[src/rtl/mem_access_stage.sv]
// RV32I memory stage: byte-lane steering, load extension, ready-handshake wait states,
// wait-state watchdog and stall. Optional misalignment trap via MEM_MISALIGN_TRAP_EN.
module mem_access_stage #(
    parameter int WIDTH   = 32,
    parameter int TIMEOUT = 16
) (
    input  logic             clk,
    input  logic             rst,
    input  logic             RegWriteM,
    input  logic [1:0]       ResultSrcM,
    input  logic             MemWriteM,
    input  logic [2:0]       Funct3M,
    input  logic [WIDTH-1:0] ALUResultM,
    input  logic [WIDTH-1:0] WriteDataM,
    input  logic [WIDTH-1:0] PCPlus4M,
    input  logic [4:0]       RdM,
    output logic             mem_req,
    output logic             mem_we,
    output logic [WIDTH-1:0] mem_addr,
    output logic [WIDTH-1:0] mem_wdata,
    output logic [3:0]       mem_be,
    input  logic             mem_ready,
    input  logic [WIDTH-1:0] mem_rdata,
    output logic             StallM,
    output logic             RegWriteW,
    output logic [1:0]       ResultSrcW,
    output logic [WIDTH-1:0] ALUResultW,
    output logic [WIDTH-1:0] ReadDataW,
    output logic [WIDTH-1:0] PCPlus4W,
    output logic [4:0]       RdW,
    output logic             mem_err,
    output logic             misalign_trap
);

    typedef enum logic {S_IDLE, S_WAIT} state_t;

    localparam logic [7:0] TO_LAST = 8'(TIMEOUT - 1);

    state_t      state_q, state_d;
    logic [7:0]  cnt_q, cnt_d;
    logic [31:0] addr_q, wdata_q;
    logic [3:0]  be_q;
    logic        we_q, ld_q;
    logic [2:0]  f3_q;
    logic [1:0]  off_q;
    logic        err_q, trap_q;

    logic        access_m, misalign_m;
    logic [1:0]  off_m;
    logic [3:0]  be_m;
    logic [31:0] wdata_m;

    logic        req, we_a, ld_a, mis_eff, abort, capture;
    logic [31:0] addr_a, wdata_a;
    logic [3:0]  be_a;
    logic [2:0]  f3_a;
    logic [1:0]  off_a;
    logic [31:0] rd_raw, rd_shift, rd_ext;

    assign access_m = MemWriteM | (ResultSrcM == 2'b01);

    // Lane steering from the M inputs; offsets are naturally aligned per access size.
    always_comb begin
        off_m   = 2'b00;
        be_m    = 4'b1111;
        wdata_m = WriteDataM;
        case (Funct3M)
            3'b000, 3'b100: begin
                off_m   = ALUResultM[1:0];
                be_m    = 4'b0001 << off_m;
                wdata_m = {4{WriteDataM[7:0]}};
            end
            3'b001, 3'b101: begin
                off_m   = {ALUResultM[1], 1'b0};
                be_m    = 4'b0011 << off_m;
                wdata_m = {2{WriteDataM[15:0]}};
            end
            default: ;
        endcase
    end

`ifdef MEM_MISALIGN_TRAP_EN
    logic raw_mis;
    always_comb begin
        case (Funct3M)
            3'b000, 3'b100: raw_mis = 1'b0;
            3'b001, 3'b101: raw_mis = ALUResultM[0];
            default:        raw_mis = |ALUResultM[1:0];
        endcase
    end
    assign misalign_m = access_m & raw_mis;
`else
    assign misalign_m = 1'b0;
`endif

    always_comb begin
        req     = 1'b0;
        we_a    = 1'b0;
        ld_a    = 1'b0;
        addr_a  = '0;
        wdata_a = '0;
        be_a    = '0;
        f3_a    = 3'b010;
        off_a   = 2'b00;
        mis_eff = 1'b0;
        state_d = state_q;
        cnt_d   = cnt_q;
        capture = 1'b0;
        // The rst term drops the request asynchronously even while M still shows an access.
        if (!rst) begin
            if (state_q == S_WAIT) begin
                req     = 1'b1;
                we_a    = we_q;
                ld_a    = ld_q;
                addr_a  = addr_q;
                wdata_a = wdata_q;
                be_a    = be_q;
                f3_a    = f3_q;
                off_a   = off_q;
            end else if (access_m) begin
                if (misalign_m) begin
                    mis_eff = 1'b1;
                end else begin
                    req     = 1'b1;
                    we_a    = MemWriteM;
                    ld_a    = (ResultSrcM == 2'b01);
                    addr_a  = {ALUResultM[31:2], 2'b00};
                    wdata_a = MemWriteM ? wdata_m : '0;
                    be_a    = be_m;
                    f3_a    = Funct3M;
                    off_a   = off_m;
                end
            end
        end
        abort = (state_q == S_WAIT) && (cnt_q == TO_LAST) && !mem_ready;
        case (state_q)
            S_IDLE: begin
                if (req && !mem_ready) begin
                    state_d = S_WAIT;
                    cnt_d   = 8'd1;
                    capture = 1'b1;
                end
            end
            S_WAIT: begin
                if (mem_ready || abort) begin
                    state_d = S_IDLE;
                    cnt_d   = '0;
                end else begin
                    cnt_d   = cnt_q + 8'd1;
                end
            end
            default: state_d = S_IDLE;
        endcase
    end

    assign StallM = req & ~mem_ready & ~abort;

    assign rd_raw   = abort ? '0 : mem_rdata;
    assign rd_shift = rd_raw >> {off_a, 3'b000};

    always_comb begin
        case (f3_a)
            3'b000:  rd_ext = {{24{rd_shift[7]}}, rd_shift[7:0]};
            3'b001:  rd_ext = {{16{rd_shift[15]}}, rd_shift[15:0]};
            3'b100:  rd_ext = {24'd0, rd_shift[7:0]};
            3'b101:  rd_ext = {16'd0, rd_shift[15:0]};
            default: rd_ext = rd_shift;
        endcase
    end

    always_ff @(posedge clk or posedge rst) begin
        if (rst) begin
            state_q <= S_IDLE;
            cnt_q   <= '0;
            addr_q  <= '0;
            wdata_q <= '0;
            be_q    <= '0;
            we_q    <= 1'b0;
            ld_q    <= 1'b0;
            f3_q    <= 3'b010;
            off_q   <= 2'b00;
            err_q   <= 1'b0;
        end else begin
            state_q <= state_d;
            cnt_q   <= cnt_d;
            if (capture) begin
                addr_q  <= addr_a;
                wdata_q <= wdata_a;
                be_q    <= be_a;
                we_q    <= we_a;
                ld_q    <= ld_a;
                f3_q    <= f3_a;
                off_q   <= off_a;
            end
            if (abort) err_q <= 1'b1;
        end
    end

    // Stalled cycles inject a bubble into W; data fields hold.
    always_ff @(posedge clk or posedge rst) begin
        if (rst) begin
            RegWriteW  <= 1'b0;
            ResultSrcW <= 2'b00;
            ALUResultW <= '0;
            ReadDataW  <= '0;
            PCPlus4W   <= '0;
            RdW        <= '0;
            trap_q     <= 1'b0;
        end else if (StallM) begin
            RegWriteW  <= 1'b0;
            ResultSrcW <= 2'b00;
            RdW        <= '0;
            trap_q     <= 1'b0;
        end else begin
            RegWriteW  <= RegWriteM & ~mis_eff;
            ResultSrcW <= ResultSrcM;
            ALUResultW <= ALUResultM;
            ReadDataW  <= (req && ld_a) ? rd_ext : '0;
            PCPlus4W   <= PCPlus4M;
            RdW        <= RdM;
            trap_q     <= mis_eff;
        end
    end

    assign mem_req       = req;
    assign mem_we        = we_a;
    assign mem_addr      = addr_a;
    assign mem_wdata     = wdata_a;
    assign mem_be        = be_a;
    assign mem_err       = err_q;
    assign misalign_trap = trap_q;

endmodule

[config.mk]
export PLATFORM = asap7
export DESIGN_NAME = mem_access_stage
export DESIGN_NICKNAME = d
export VERILOG_FILES = /design/src/rtl/mem_access_stage.sv
export SDC_FILE = /design/constraint.sdc
export NUM_CORES = 1
export LEC_CHECK = 0
export ABC_AREA = 1
export BUFFER_PORTS_ARGS = -buffer_cell BUFx2_ASAP7_75t_R
export CORE_MARGIN = 1
export CORE_UTILIZATION = 40
export CORNER = BC
export CTS_CLUSTER_DIAMETER = 5
export DETAILED_ROUTE_END_ITERATION = 10
export PLACE_DENSITY = 0.76
export SETUP_SLACK_MARGIN = 5.0
export SLEW_MARGIN = 20
export SYNTH_ARGS = -nofsm -noshare
export SYNTH_HDL_FRONTEND = slang
export SYNTH_SLANG_ARGS = --single-unit
[constraint.sdc]
# times in ps, capacitances in fF
create_clock -name clk -period 570 [get_ports clk]
set_clock_uncertainty 5 [all_clocks]
set_input_delay 0 -clock clk [delete_from_list [all_inputs] [get_ports clk]]
set_output_delay 0 -clock clk [all_outputs]
set_load 3 [all_outputs]
[asap7_excerpts/config.mk]
# From asap7/config.mk (excerpt)
# The design's config.mk overrides what is set with ?=.
export DONT_USE_CELLS          = *x1p*_ASAP7* *xp*_ASAP7*
export DONT_USE_CELLS          += SDF* ICG*
export IO_PLACER_H             ?= M4
export IO_PLACER_V             ?= M5
export MIN_ROUTING_LAYER       ?= M2
export MIN_CLK_ROUTING_LAYER   ?= M4
export MAX_ROUTING_LAYER       ?= M7
[asap7_excerpts/tech.lef]
# From asap7/lef/asap7_tech_1x_201209.lef (excerpt)
LAYER M2
  TYPE ROUTING ;
  DIRECTION HORIZONTAL ;
  WIDTH 0.018 ;
  PITCH 0.045 0.036 ;
END M2
LAYER M3
  TYPE ROUTING ;
  DIRECTION VERTICAL ;
  PITCH 0.036 ;
  WIDTH 0.018 ;
END M3
LAYER M4
  TYPE ROUTING ;
  DIRECTION HORIZONTAL ;
  PITCH 0.048 ;
  WIDTH 0.024 ;
END M4
LAYER M5
  TYPE ROUTING ;
  DIRECTION VERTICAL ;
  PITCH 0.048 ;
  WIDTH 0.024 ;
END M5
LAYER M6
  TYPE ROUTING ;
  DIRECTION HORIZONTAL ;
  PITCH 0.064 ;
  WIDTH 0.032 ;
END M6
LAYER M7
  TYPE ROUTING ;
  DIRECTION VERTICAL ;
  PITCH 0.064 ;
  WIDTH 0.032 ;
  TYPE ROUTING ;
  DIRECTION VERTICAL ;
END M7
# From asap7/lef/asap7sc7p5t_28_R_1x_220121a.lef (excerpt)
SITE asap7sc7p5t
  CLASS CORE ;
  SIZE 0.054 BY 0.270 ;
END asap7sc7p5t
[asap7_excerpts/setRC.tcl]
# From asap7/setRC.tcl (excerpt)
# kohm/um and fF/um, for estimates until the routed wires are extracted.
set_layer_rc -layer M2 -resistance 4.62311E-02 -capacitance 1.84542E-01
set_layer_rc -layer M3 -resistance 3.63251E-02 -capacitance 1.53955E-01
set_layer_rc -layer M4 -resistance 2.03083E-02 -capacitance 1.89434E-01
set_layer_rc -layer M5 -resistance 1.93005E-02 -capacitance 1.71593E-01
set_layer_rc -layer M6 -resistance 1.18619E-02 -capacitance 1.76146E-01
set_layer_rc -layer M7 -resistance 1.25311E-02 -capacitance 1.47030E-01
set_wire_rc -signal -resistance 3.23151E-02 -capacitance 1.73323E-01
set_wire_rc -clock -resistance 5.13971E-02 -capacitance 1.44549E-01
[asap7_excerpts/cells.lib]
/* An excerpt, not the whole library; the values are those that the flow read. It holds, for a
   selection of cell families, the type with the most total area after synthesis (run 1). Some cells
   of the worst setup path after synthesis (run 1) are included. Delay tables are given for some
   arcs of that path, cut to the rows and columns near its slews and loads. Where several tables fit
   an arc's edges, the slowest sets its delay; tables that set no delay on this path are left out.
   Further tables are examples, with their first few index points only. Units and nominal
   conditions, the same in each file, are given once. Other cells, attributes and tables are
   omitted. */
/* asap7/lib/NLDM/asap7sc7p5t_AO_RVT_FF_nldm_211120.lib.gz */
library (asap7sc7p5t_AO_RVT_FF_nldm_211120) {
  delay_model : table_lookup;
  capacitive_load_unit (1,ff);
  leakage_power_unit : "1pW";
  time_unit : "1ps";
  voltage_unit : "1V";
  input_threshold_pct_fall : 50;
  input_threshold_pct_rise : 50;
  nom_temperature : 0;
  nom_voltage : 0.77;
  output_threshold_pct_fall : 50;
  output_threshold_pct_rise : 50;
  slew_lower_threshold_pct_fall : 10;
  slew_lower_threshold_pct_rise : 10;
  slew_upper_threshold_pct_fall : 90;
  slew_upper_threshold_pct_rise : 90;
  operating_conditions (PVT_0P77V_0C) {
    process : 1;
    temperature : 0;
    voltage : 0.77;
  }
  lu_table_template (delay_template_7x7_x1) {
    variable_1 : input_net_transition;
    variable_2 : total_output_net_capacitance;
  }
  power_lut_template (power_template_7x7_x1) {
    variable_1 : input_transition_time;
    variable_2 : total_output_net_capacitance;
  }
  cell (AO21x1_ASAP7_75t_R) {
    area : 0.08748;
    leakage_power () {
      value : 82.0151;
    }
    pin (Y) {
      direction : output;
      function : "(A1 * A2) + (B)";
      timing () {
        related_pin : "A2";
        timing_sense : positive_unate;
        timing_type : combinational;
        cell_rise (delay_template_7x7_x1) {
          index_1 ("80, 160, 320");
          index_2 ("2.88, 5.76");
          values ( \
            "28.7704, 36.5386", \
            "33.5759, 41.3537", \
            "39.2014, 47.1008" \
          );
        }
      }
      internal_power () {
        related_pin : "B";
        when : "(!A1 * !A2)";
        rise_power (power_template_7x7_x1) {
          index_1 ("5, 10");
          index_2 ("0.72, 1.44");
          values ( \
            "0.124563, 0.130423", \
            "0.118582, 0.123404" \
          );
        }
      }
    }
    pin (A1) {
      direction : input;
      capacitance : 0.620008;
    }
    pin (A2) {
      direction : input;
      capacitance : 0.634173;
    }
    pin (B) {
      direction : input;
      capacitance : 0.634463;
    }
  }
}
/* asap7/lib/NLDM/asap7sc7p5t_INVBUF_RVT_FF_nldm_220122.lib.gz */
library (asap7sc7p5t_INVBUF_RVT_FF_nldm_211120) {
  lu_table_template (delay_template_7x7_x1) {
    variable_1 : input_net_transition;
    variable_2 : total_output_net_capacitance;
  }
  cell (BUFx2_ASAP7_75t_R) {
    area : 0.0729;
    leakage_power () {
      value : 86.9786;
    }
    pin (Y) {
      direction : output;
      function : "A";
      timing () {
        related_pin : "A";
        timing_sense : positive_unate;
        timing_type : combinational;
        cell_fall (delay_template_7x7_x1) {
          index_1 ("10, 20, 40");
          index_2 ("5.76, 11.52, 23.04");
          values ( \
            "21.0313, 27.9712, 41.4448", \
            "24.1683, 31.066, 44.5322", \
            "29.1814, 36.1697, 49.6531" \
          );
        }
      }
    }
    pin (A) {
      direction : input;
      capacitance : 0.577042;
    }
  }
  cell (INVx1_ASAP7_75t_R) {
    area : 0.04374;
    pin (Y) {
      direction : output;
      function : "!A";
      timing () {
        related_pin : "A";
        timing_sense : negative_unate;
        timing_type : combinational;
        cell_rise (delay_template_7x7_x1) {
          index_1 ("5, 10");
          index_2 ("23.04, 46.08");
          values ( \
            "63.8098, 124.057", \
            "65.3812, 125.717" \
          );
        }
      }
    }
    pin (A) {
      direction : input;
      capacitance : 0.683716;
    }
  }
  cell (INVx2_ASAP7_75t_R) {
    area : 0.05832;
    pin (Y) {
      direction : output;
      function : "!A";
      timing () {
        related_pin : "A";
        timing_sense : negative_unate;
        timing_type : combinational;
        cell_fall (delay_template_7x7_x1) {
          index_1 ("20, 40");
          index_2 ("1.44, 2.88, 5.76");
          values ( \
            "7.02784, 9.84565, 14.151", \
            "8.81972, 12.6278, 18.3764" \
          );
        }
      }
    }
    pin (A) {
      direction : input;
      capacitance : 1.32045;
    }
  }
}
/* asap7/lib/NLDM/asap7sc7p5t_OA_RVT_FF_nldm_211120.lib.gz */
library (asap7sc7p5t_OA_RVT_FF_nldm_211120) {
  lu_table_template (delay_template_7x7_x1) {
    variable_1 : input_net_transition;
    variable_2 : total_output_net_capacitance;
  }
  cell (OAI22x1_ASAP7_75t_R) {
    area : 0.1458;
    pin (Y) {
      direction : output;
      function : "(!A1 * !A2) + (!B1 * !B2)";
      timing () {
        related_pin : "B2";
        timing_sense : negative_unate;
        timing_type : combinational;
        when : "(A1 * A2 * !B1)";
        cell_rise (delay_template_7x7_x1) {
          index_1 ("10, 20, 40");
          index_2 ("0.72, 1.44, 2.88");
          values ( \
            "10.5679, 12.4544, 16.2053", \
            "13.3828, 15.5821, 19.3316", \
            "17.3415, 20.1724, 25.0231" \
          );
        }
      }
    }
    pin (A1) {
      direction : input;
      capacitance : 1.19764;
    }
    pin (A2) {
      direction : input;
      capacitance : 1.33519;
    }
    pin (B1) {
      direction : input;
      capacitance : 1.10439;
    }
    pin (B2) {
      direction : input;
      capacitance : 1.24926;
    }
  }
}
/* asap7/lib/NLDM/asap7sc7p5t_SIMPLE_RVT_FF_nldm_211120.lib.gz */
library (asap7sc7p5t_SIMPLE_RVT_FF_nldm_250407) {
  lu_table_template (delay_template_7x7) {
    variable_1 : input_net_transition;
    variable_2 : total_output_net_capacitance;
  }
  cell (NAND2x1_ASAP7_75t_R) {
    area : 0.08748;
    pin (Y) {
      direction : output;
      function : "(!A) + (!B)";
      timing () {
        related_pin : "B";
        timing_sense : negative_unate;
        timing_type : combinational;
        cell_fall (delay_template_7x7) {
          index_1 ("20, 40");
          index_2 ("1.44, 2.88, 5.76");
          values ( \
            "9.95867, 13.8238, 19.9753", \
            "12.2779, 17.3905, 25.3686" \
          );
        }
      }
    }
    pin (A) {
      direction : input;
      capacitance : 1.07898;
    }
    pin (B) {
      direction : input;
      capacitance : 1.08055;
    }
  }
  cell (NOR2x1_ASAP7_75t_R) {
    area : 0.08748;
    cell_leakage_power : 45.8729;
    leakage_power () {
      value : 45.8729;
    }
    pin (Y) {
      direction : output;
      function : "(!A * !B)";
      timing () {
        related_pin : "B";
        timing_sense : negative_unate;
        timing_type : combinational;
        cell_rise (delay_template_7x7) {
          index_1 ("20, 40");
          index_2 ("1.44, 2.88");
          values ( \
            "11.9025, 16.3684", \
            "15.1058, 20.9371" \
          );
        }
      }
    }
    pin (A) {
      direction : input;
      capacitance : 1.08944;
    }
    pin (B) {
      direction : input;
      capacitance : 1.10419;
    }
  }
}
/* asap7/lib/NLDM/asap7sc7p5t_SEQ_RVT_FF_nldm_220123.lib */
library (asap7sc7p5t_SEQ_RVT_FF_nldm_220123) {
  power_lut_template (passive_power_template_7x1) {
    variable_1 : input_transition_time;
  }
  cell (DFFASRHQNx1_ASAP7_75t_R) {
    area : 0.37908;
    leakage_power () {
      value : 190.671;
    }
    pin (QN) {
      direction : output;
      function : "IQN";
    }
    pin (CLK) {
      direction : input;
      capacitance : 0.503152;
      internal_power () {
        when : "(!D * !RESETN * !SETN * !QN)";
        rise_power (passive_power_template_7x1) {
          index_1 ("5, 10, 20");
          values ( \
            "0.3345, 0.32966, 0.324972" \
          );
        }
      }
    }
    pin (D) {
      direction : input;
      capacitance : 0.623429;
    }
    pin (RESETN) {
      direction : input;
      capacitance : 0.802909;
    }
    pin (SETN) {
      direction : input;
      capacitance : 1.16446;
    }
    ff (IQN,IQNN) {
      clear : "!SETN";
      clocked_on : "CLK";
      next_state : "!D";
      preset : "!RESETN";
    }
  }
}
**After elaboration in Yosys (flattened, before gate mapping)**

Cells that the tools add are included.

- ROM bits: 0
- Word-level logic and storage cells: 86
- Memories kept: 0
- Bits in latches: 0
- Bits in writable memories: 0
- Bits in registers: 189
- Output and inout bits: 177

- Mux-type cells: 41
- Add/sub/neg operators: 1
- Shift operators: 3
- Equal/unequal tests: 9
- Reduce and logical (&&, ||, !) cells: 10
- $mul: 0
- Div/mod/pow operators: 0
- $lt $le $gt $ge: 0
- Bitwise gates (word level): 6

Operator list:

| cell | number |
|---|---|
| $mux 32 | 9 |
| $pmux 32 s4 | 1 |
| $pmux 32 s2 | 1 |
| $shr 32x5->32 | 1 |
| $mux 8 | 2 |
| $pmux 8 s2 | 1 |
| $mux 1 | 13 |
| $eq 3x3->1 const B | 4 |
| $mux 4 | 3 |
| $mux 3 | 3 |
| $add 8x1->8 const B | 1 |
| $eq 8x4->1 const B | 1 |
| $mux 2 | 4 |
| $pmux 4 s2 | 1 |
| $eq 3x1->1 const B | 2 |
| $logic_not 3->1 | 2 |
| $mux 5 | 1 |
| $logic_and 1x1->1 | 4 |
| $pmux 2 s2 | 1 |
| $reduce_or 2->1 | 2 |
| $shl 1x2->4 const A | 1 |
| $shl 2x2->4 const A | 1 |
| $not 1->1 | 3 |
| $and 1x1->1 | 2 |
| other kinds (6) | 6 |

**Depth between registers and ports, before layout**

Gate-level depths: netlist (run 1).

- Depth in word-level cells: 9
- Mapped depth: 13
- Depth with buffers taken out: 11

**Worst setup path after synthesis (run 1)**

No wires, ideal clock.

- Path type: input port to flip-flop
- Start point: input port rst
- End point: register ReadDataW[0]
- Setup time: 15.7 ps
- Arrival time: 581.4 ps
- Slack: -32.1 ps
- Required time: 549.3 ps
- Cell stages on the path: 8
- Cells stage by stage: INVx1 AO21x1 NAND2x1 NOR2x1 INVx2 BUFx2 BUFx2 OAI22x1

- Elaborated cells on any way between the ends: 9

RTL lines:

| what | RTL line | RTL |
|---|---|---|
| start: declaration | 8 | `input logic rst,` |
| $mux 1 (*) | 110 | `if (!rst) begin` |
| via mem_req | 17 | `output logic mem_req,` |
| $and 1x1->1 or $logic_and 1x1->1 (tied branches) | 156, 218 |  |
| $and 1x1->1 or $mux 32 (tied branches) | 156, 218 |  |
| end signal: assignment | 218 | `ReadDataW <= (req && ld_a) ? rd_ext : '0;` |
| end: declaration | 28 | `output logic [WIDTH-1:0] ReadDataW,` |

The timed path passes the listed nets; every way through them passes the cells marked *.
A chain may end at the register's enable or synchronous reset.

**Worst setup path in the final report (run 1)**

- Start point: register state_q
- End point: register ReadDataW[5]

- Word-level cells in the longest chain between the ends: 6
- Elaborated cells on any way between the ends: 16

Ends and longest elaborated chain:

| what | RTL line | RTL |
|---|---|---|
| start: declaration | 39 | `state_t state_q, state_d;` |
| start signal: assignment | 184 | `state_q <= state_d;` |
| $logic_and 1x1->1 (2 in series) | 135 | `abort = (state_q == S_WAIT) && (cnt_q == TO_LAST) && !mem_ready;` |
| $mux 32 | 158 | `assign rd_raw = abort ? '0 : mem_rdata;` |
| $shr 32x5->32 | 159 | `assign rd_shift = rd_raw >> {off_a, 3'b000};` |
| $pmux 32 s4 | 162 | `case (f3_a)` |
| $mux 32 | 218 |  |

Several ways; a longest one is shown, not always the timed one.

**The excerpt's cells in the synthesized netlist (run 1)**

Cells by type:

| cell type | number | area (sq um) |
|---|---|---|
| DFFASRHQNx1 | 189 | 71.646 |
| AO21x1 | 205 | 17.933 |
| NOR2x1 | 106 | 9.273 |
| BUFx2 | 120 | 8.748 |
| INVx1 | 200 | 8.748 |
| NAND2x1 | 80 | 6.998 |
| OAI22x1 | 7 | 1.021 |
| INVx2 | 4 | 0.233 |
| other types (21) | 309 | 33.024 |
| total | 1,220 | 157.624 |

**Cell delays on the worst setup path before layout (run 1)**

No wires, ideal clock.

- Path type: input port to flip-flop
- Input arrival: 0.0 ps

Arc by arc:

| cell type | arc | edge in and out | input transition (ps) | load capacitance (fF) | cell delay (ps) | output arrival (ps) |
|---|---|---|---|---|---|---|
| INVx1 | A -> Y | fall -> rise | 0.0 | 154.50 | 405.5 | 405.5 |
| AO21x1 | A2 -> Y | rise -> rise | 913.9 | 4.08 | 63.6 | 469.0 |
| NAND2x1 | B -> Y | rise -> fall | 37.5 | 3.35 | 18.2 | 487.3 |
| NOR2x1 | B -> Y | fall -> rise | 24.4 | 1.90 | 14.1 | 501.4 |
| INVx2 | A -> Y | rise -> fall | 20.0 | 4.54 | 12.3 | 513.7 |
| BUFx2 | A -> Y | fall -> fall | 15.4 | 6.23 | 23.3 | 537.0 |
| BUFx2 | A -> Y | fall -> fall | 18.5 | 10.66 | 29.6 | 566.5 |
| OAI22x1 | B2 -> Y | fall -> rise | 29.2 | 0.62 | 14.9 | 581.4 |

- Arrival time: 581.4 ps
- Required time: 549.3 ps
- Slack: -32.1 ps

==> results of run 1 <==
-- cell usage in the layout (no fill, tap or decap), types with 2 or more instances in the layout --
| cell type | n |
|---|---|
| NOR2x2 | 5 |
| DFFASRHQNx1 | 189 |
| AND3x1 | 35 |
| NAND3x1 | 3 |
| TIEHIx1 | 189 |
| BUFx2 | 928 |
| OAI21x1 | 38 |
| AO21x1 | 205 |
| NOR3x1 | 17 |
| AO32x1 | 56 |
| BUFx3 | 9 |
| AOI21x1 | 17 |
| AOI22x1 | 7 |
| OR2x2 | 2 |
| INVx5 | 3 |
| INVx4 | 5 |
| INVx2 | 4 |
| OAI22x1 | 7 |
| OA21x2 | 21 |
| NAND2x1 | 80 |
| INVx3 | 5 |
| BUFx12 | 2 |
| INVx1 | 199 |
| BUFx10 | 17 |
| AND2x2 | 93 |
| BUFx6f | 3 |
| NOR2x1 | 104 |
| CKINVDCx6p67 | 2 |
-- final timing paths --
| path | depth (start not counted) | to | startpoint | slack (ps) |
|---|---|---|---|---|
| max | 11 | ReadDataW[5]$_DFFE_PP0N_ | state_q$_DFF_PP0_ | 157 |
| min | 6 | wdata_q[22]$_DFFE_PP0P_ | WriteDataM[6] | 2 |
| max reg2reg | 11 | ReadDataW[5]$_DFFE_PP0N_ | state_q$_DFF_PP0_ | 157 |
| min reg2reg | 1 | mem_err$_DFFE_PP0P_ | mem_err$_DFFE_PP0P_ | 33 |
| max in group asynchronous | 8 | ALUResultW[19]$_DFFE_PP0N_ | rst | 424 |
| min in group asynchronous | 6 | wdata_q[2]$_DFFE_PP0P_ | rst | 5 |
-- worst max-delay path, stage by stage (launching register included) --
cell	delay (ps)
DFFASRHQNx1	67
NOR2x1	29
NAND2x1	67
NOR2x1	57
NOR2x2	18
INVx2	8
NAND2x1	52
INVx2	42
OAI21x1	12
BUFx2	18
OAI21x1	7
BUFx2	15
-- layout make-up --
cell class | instances | area share, %
Inverter | 206 | 3.891
Tie cell | 190 | 3.526
Tap cell | 146 | 1.806
Clock buffer | 19 | 1.627
Clock inverter | 13 | 0.8041
Timing Repair Buffer | 942 | 29.44
Sequential cell | 189 | 30.40
Multi-Input combinational cell | 695 | 28.51
-- through the flow --
| stage | total power, W | setup slack, ps |
|---|---|---|
| 4_1_cts | 0.001335 | 155.4 |
| 3_3_place_gp | 0.0008551 | 165.0 |
| 2_1_floorplan | 0.0007777 | 186.0 |
| 5_1_grt | 0.001430 | 143.3 |
| 3_5_place_dp | 0.0008596 | 160.5 |
| 6_report | 0.001389 | 157.4 |
-- state kept, by name, summed over array words and instances (netlist names), 2 cells and up --
signal	flops
ALUResultW	32
PCPlus4W	32
ReadDataW	32
addr_q	32
wdata_q	32
cnt_q	8
RdW	5
be_q	4
f3_q	3
ResultSrcW	2
off_q	2
-- kinds of logic (layout without fill, tap and decap cells) --
group	after synthesis	after routing
compound gates	355	355
buf+inv	334	1180
flops	189	189
other cells	2	190
simple gates	340	340
-- timing repair --
| item | 4_1_cts | 5_1_grt |
|---|---|---|
| gates resized for setup | 0 | 0 |
| endpoints found under the hold margin | 266 | 191 |
| hold buffers | 360 | 250 |
-- metal layers --
metal	vias to the layer above	share of wire, %
M3	1473	50
M7	-	0
M6	0	0.059
M5	6	5.4
M4	287	13
M1	5728	-
M2	8338	32
-- power breakdown --
part	internal [W]	leakage, nW	switching (W)	total (W)
Clock	0.000206	4.64	0.000210	0.000416
Sequential	0.000436	20.7	0.0000370	0.000473
Combinational	0.000244	93.6	0.000255	0.000499
==> flow_metrics.tcl, run 1 <==
set metrics [dict create \
    relSlewSlack_pct 22.46 \
    clock_latency_ps 66 \
    wl_m3_um 2556 \
    tightest_slew_ps 248.1 \
    std_cell_rows 73 \
    use_m4_pct 3.872 \
    yosys.area.top_type_share_pct 45.45 \
    detailroute.via_count 15830 \
    design.core.area_um2 390.6 \
    synth_comb_area_leader "compound AO/OA/AOI/OAI gates" \
    globalRoutem2Util_pct 24.84 \
    drc 0 \
    m4_length_um 664 \
    hold_path.class "input pin to register" \
    io_pins 320 \
    p_per_area_mw_per_mm2 5891 \
    die_x_um 21.85 \
    outcome "finished clean" \
    cts_max_path_buffers 2 \
    fin_setup_tns_ps 0 \
    path_class "register to register" \
    grt_first_pass_wirelength_um 7065 \
    die_y_um 21.85 \
    drtIter0Drc 441 \
    finalNonFillerCells 2400 \
    post_dp_cell_area_um2 185.2 \
    synth_warnings 1 \
    use_m3_pct 23.69 \
    synthAdderAreaFrac_pct 0 \
    fin_crit_sh_pct 72.38 \
    clock-sinks 189 \
    via_per_inst 6.597 \
    period_needed_ps 412.6 \
    p_leak_nw 118.9 \
    synth_xor_area_share_pct 0 \
    grt-ovfl-total 0 \
    post-cts-setup-buffer-count 0 \
    dr.pass1.iters 4 \
    synth-main-ff-cell "DFFASRHQNx1" \
    ant_nets 0 \
    nFillCells 1667 \
    grt_pass1_vias 13340 \
    fmax_mhz 2424 \
    synthTopCellsByCount "AO21x1 (205), INVx1 (200), DFFASRHQNx1 (189)" \
    maxCapViolations 0 \
    portBuffers 318 \
    dieArea_um2 477.4 \
    setup_viol 0 \
    synth_compound_area_share_pct 22.62 \
    clkSlewWorstSetupHoldPaths_ps 17 \
    yosysUniqueCellTypes 29 \
    whs_ps 2.220 \
    cts_buffers 17 \
    grt_use_total_pct 11.48 \
    worstPathRequired_ps 625 \
    htree_levels 4 \
    layout-drive-gt1-share_pct 49.02 \
    path_max_fanout 22 \
    num-nets-final 2384 \
    design_area_um2 235.7 \
    avgSynthCellArea_um2 0.1292 \
    antenna_cells 0 \
    fin_util_pct 60.34 \
    dp_cells 1757 \
    rsz0062_at_grt "no" \
    syn_to_final_growth_pct 49.54 \
    synth_top_cell_by_area "DFFASRHQNx1" \
    multiInputGateArea_um2 67.20 \
    netlist_top_cells_area "DFFASRHQNx1 (45%), AO21x1 (11%), NOR2x1 (5.9%)" \
    grt_max_degree 107 \
    start_util_pct 40.35 \
    seqCellArea_um2 71.65 \
    cts-root-buf "BUFx4" \
    cts_tree "built" \
    final_max_slew_viol_count 0 \
    yosysSeqAreaShare_pct 45.45 \
    place.gp.congestion 0.5758 \
    start_kind "register" \
    busiest_layer "M2" \
    yosys.area_share.simple_pct 19.94 \
    yosysMostFrequentCell "AO21x1" \
    m2_length_um 1611 \
    synth.cell_area_um2 157.6 \
    timing_hold_violations_final 0 \
    ir_drop_mv 2.104 \
    wl_per_cell_um 2.130 \
    postRouteWirelength_um 5111 \
    cp-end-kind "register" \
    ys_ff_latch 189 \
    dpl.hpwl_um 2829 \
    async_reset_ff_share_pct 100.0 \
    postSynthCellCount 1220 \
    cp_data_arrival_time_ps 467 \
]
No activity file was read; power rests on OpenSTA's default activity.
==> inputs of run 2 (changes only) <==
Settings changed: ABC_AREA 1 to 0.
Clock period 570 ps to 350 ps, I/O delays scaled along.
==> flow_metrics.tcl, run 2 <==
set metrics [dict create \
    outcome "complete, but fails checks" \
    violations "negative setup slack" \
    wl_per_cell_um 2.241 \
    portBuffers 318 \
    synth-main-ff-cell "DFFASRHQNx1" \
    die_y_um 21.32 \
    synth_top_cell_by_area "DFFASRHQNx1" \
    r2r_end "ALUResultW[25]$_DFFE_PP0N_" \
    fmax_mhz 2798 \
    ant_nets 0 \
    cts_tree "built" \
    hold_path.class "input pin to register" \
    cts_max_path_buffers 2 \
    start_util_pct 40.38 \
    std_cell_rows 71 \
    clkSlewWorstSetupHoldPaths_ps 16 \
    synth.cell_area_um2 149.2 \
    p_leak_nw 117.9 \
    grt_max_degree 122 \
    cpPeakStageDelay_ps 60 \
    async_reset_ff_share_pct 100.0 \
    whs_endpoint "ALUResultW[4]$_DFFE_PP0N_" \
    holdPathStages 7 \
    post-cts-setup-buffer-count 0 \
    crit_start "cnt_q[0]$_DFFE_PP0P_" \
    drtIter0Drc 352 \
    rrSetupSlack_ps -7 \
    cts_buffers 17 \
    path_class "register to register" \
    netlist_top_cells_area "DFFASRHQNx1 (48%), AO21x1 (7.4%), AND2x2 (6.8%)" \
    layout-drive-gt1-share_pct 58.27 \
    postSynthCellCount 1111 \
    postRouteWirelength_um 5103 \
    final_max_slew_viol_count 0 \
    nFillCells 1540 \
    yosys.area.top_type_share_pct 48.01 \
    worstPathRequired_ps 405 \
    layout_common_cells "BUFx2 (916), DFFASRHQNx1 (189), TIEHIx1 (189)" \
    grt-ovfl-total 0 \
    grt_pass1_vias 12680 \
    path_max_fanout 99 \
    cp_data_arrival_time_ps 412 \
    ys_ff_latch 189 \
    cp-end-kind "register" \
    tightest_slew_ps 280.0 \
    syn_to_final_growth_pct 51.45 \
    design.core.area_um2 369.6 \
    yosysMostFrequentCell "DFFASRHQNx1" \
    timing_hold_violations_final 0 \
    fin_crit_sh_pct 102.1 \
    cts-root-buf "BUFx4" \
    yosysSeqAreaShare_pct 48.01 \
    num-nets-final 2266 \
    whs_ps 1.967 \
    detailroute.via_count 15460 \
    setup_viol 15 \
    io_pins 320 \
    die_x_um 21.32 \
    dr.pass1.iters 5 \
    p_per_area_mw_per_mm2 10620 \
    grt_first_pass_wirelength_um 6613 \
    yosysUniqueCellTypes 35 \
    final_common_cell "BUFx2" \
    finalWorstSetupSlack_ps -7.448 \
    fin_setup_tns_ps -65.92 \
    dieArea_um2 454.3 \
    maxCapViolations 0 \
    relSlewSlack_pct 12.50 \
    start_kind "register" \
    cp_slowest_cell "DFFASRHQNx1" \
    drc 0 \
    htree_levels 4 \
    grt_use_total_pct 11.31 \
    ir_drop_mv 5.648 \
    via_per_inst 6.787 \
    synthTopCellsByCount "DFFASRHQNx1 (189), INVx1 (183), AO21x1 (126)" \
    crit_chain "OR4x2 > OR5x1 > NAND2x2 > INVx2 > BUFx6f > AND2x2 > AO21x1 > BUFx2" \
    r2r_cells 8 \
    antenna_cells 0 \
    avgSynthCellArea_um2 0.1343 \
    place.gp.congestion 0.5827 \
    rsz0062_at_grt "no" \
    hp-start "ALUResultM[4]" \
    clock-sinks 189 \
    fin_util_pct 61.16 \
    r2r-start "cnt_q[0]$_DFFE_PP0P_" \
    dpl.hpwl_um 2750 \
    period_needed_ps 357.4 \
    clock_latency_ps 65 \
    synth_warnings 1 \
]
[run 2: through the flow]
stage | setup slack [ps] | power [W] | cells | area, um^2
6_report | -7.448 | 0.002401 | 2277 | 226.0
4_1_cts | 25.11 | 0.002311 | 2017 | 206.6
5_1_grt | 7.327 | 0.002462 | 2277 | 226.0
2_1_floorplan | 76.44 | 0.001404 | 1299 | 157.5
3_3_place_gp | 43.89 | 0.001536 | 1650 | 177.2
3_5_place_dp | 40.70 | 0.001543 | 1650 | 177.2
[run 2: final cells by class]
type	instances	area (um^2)	share of cell area [%]
multi-input cells	611	60.33	26.69
flip-flops and latches	189	71.65	31.70
tie cells	190	8.311	3.677
clock buffers	23	4.330	1.916
clock inverters	8	0.6707	0.2967
well taps	142	4.141	1.832
inverters	184	8.092	3.580
repair buffers	930	68.50	30.31
[run 2: what timing repair did]
action	CTS	global route
endpoints found under the setup margin	1	8
hold buffers	337	259
endpoints found under the hold margin	207	168
gates resized for setup	0	3
pin swaps	0	0
[run 2: how the worst max path moves through the flow]
stage / end / slack (ps) / cells after the start
detailed placement: ReadDataW[30]$_DFFE_PP0N_ / 41 / 7
global placement: ReadDataW[24]$_DFFE_PP0N_ / 44 / 7
finish: ALUResultW[25]$_DFFE_PP0N_ / -7 / 8
global route: ALUResultW[27]$_DFFE_PP0N_ / 7 / 8
CTS: ReadDataW[18]$_DFFE_PP0N_ / 25 / 8
floorplan: ReadDataW[24]$_DFFE_PP0N_ / 76 / 8
[run 2: routing by layer]
metal  GRT usage (%)  part of all wire [%]  vias to the layer above  wire (um)
M4             4.332                    14                      270        722
M5             3.295                   4.4                        6        227
M2             23.80                    30                     8107       1515
M6                 0                 0.020                        2          1
M7                 0                 0.059                        -          3
M1                 -                     -                     5447          -
M3             23.87                    52                     1623       2633
[run 2: cell families (layout without fill, tap and decap cells)]
logic type | after synthesis | count (layout) | share of synthesized area, %
xor+xnor | 2 | 2 | 0.2149
flops | 189 | 189 | 48.01
other cells | 2 | 190 | 0.05862
compound gates | 336 | 336 | 23.77
buf+inv | 309 | 1145 | 11.66
simple gates | 273 | 273 | 16.29
[run 2: critical path: cells and delay by family, from the launching register on]
family / cells / cell delay, ps
AND/OR/NAND/NOR: 4 / 149
flip-flops: 1 / 60
AO/OA/AOI/OAI: 1 / 17
buffers and inverters: 3 / 47
[run 2: where the power goes]
group | internal (W) | switching [W]
clock | 0.000354 | 0.000310
combinational | 0.000443 | 0.000418
sequential | 0.000812 | 0.0000636
total | 0.00161 | 0.000791
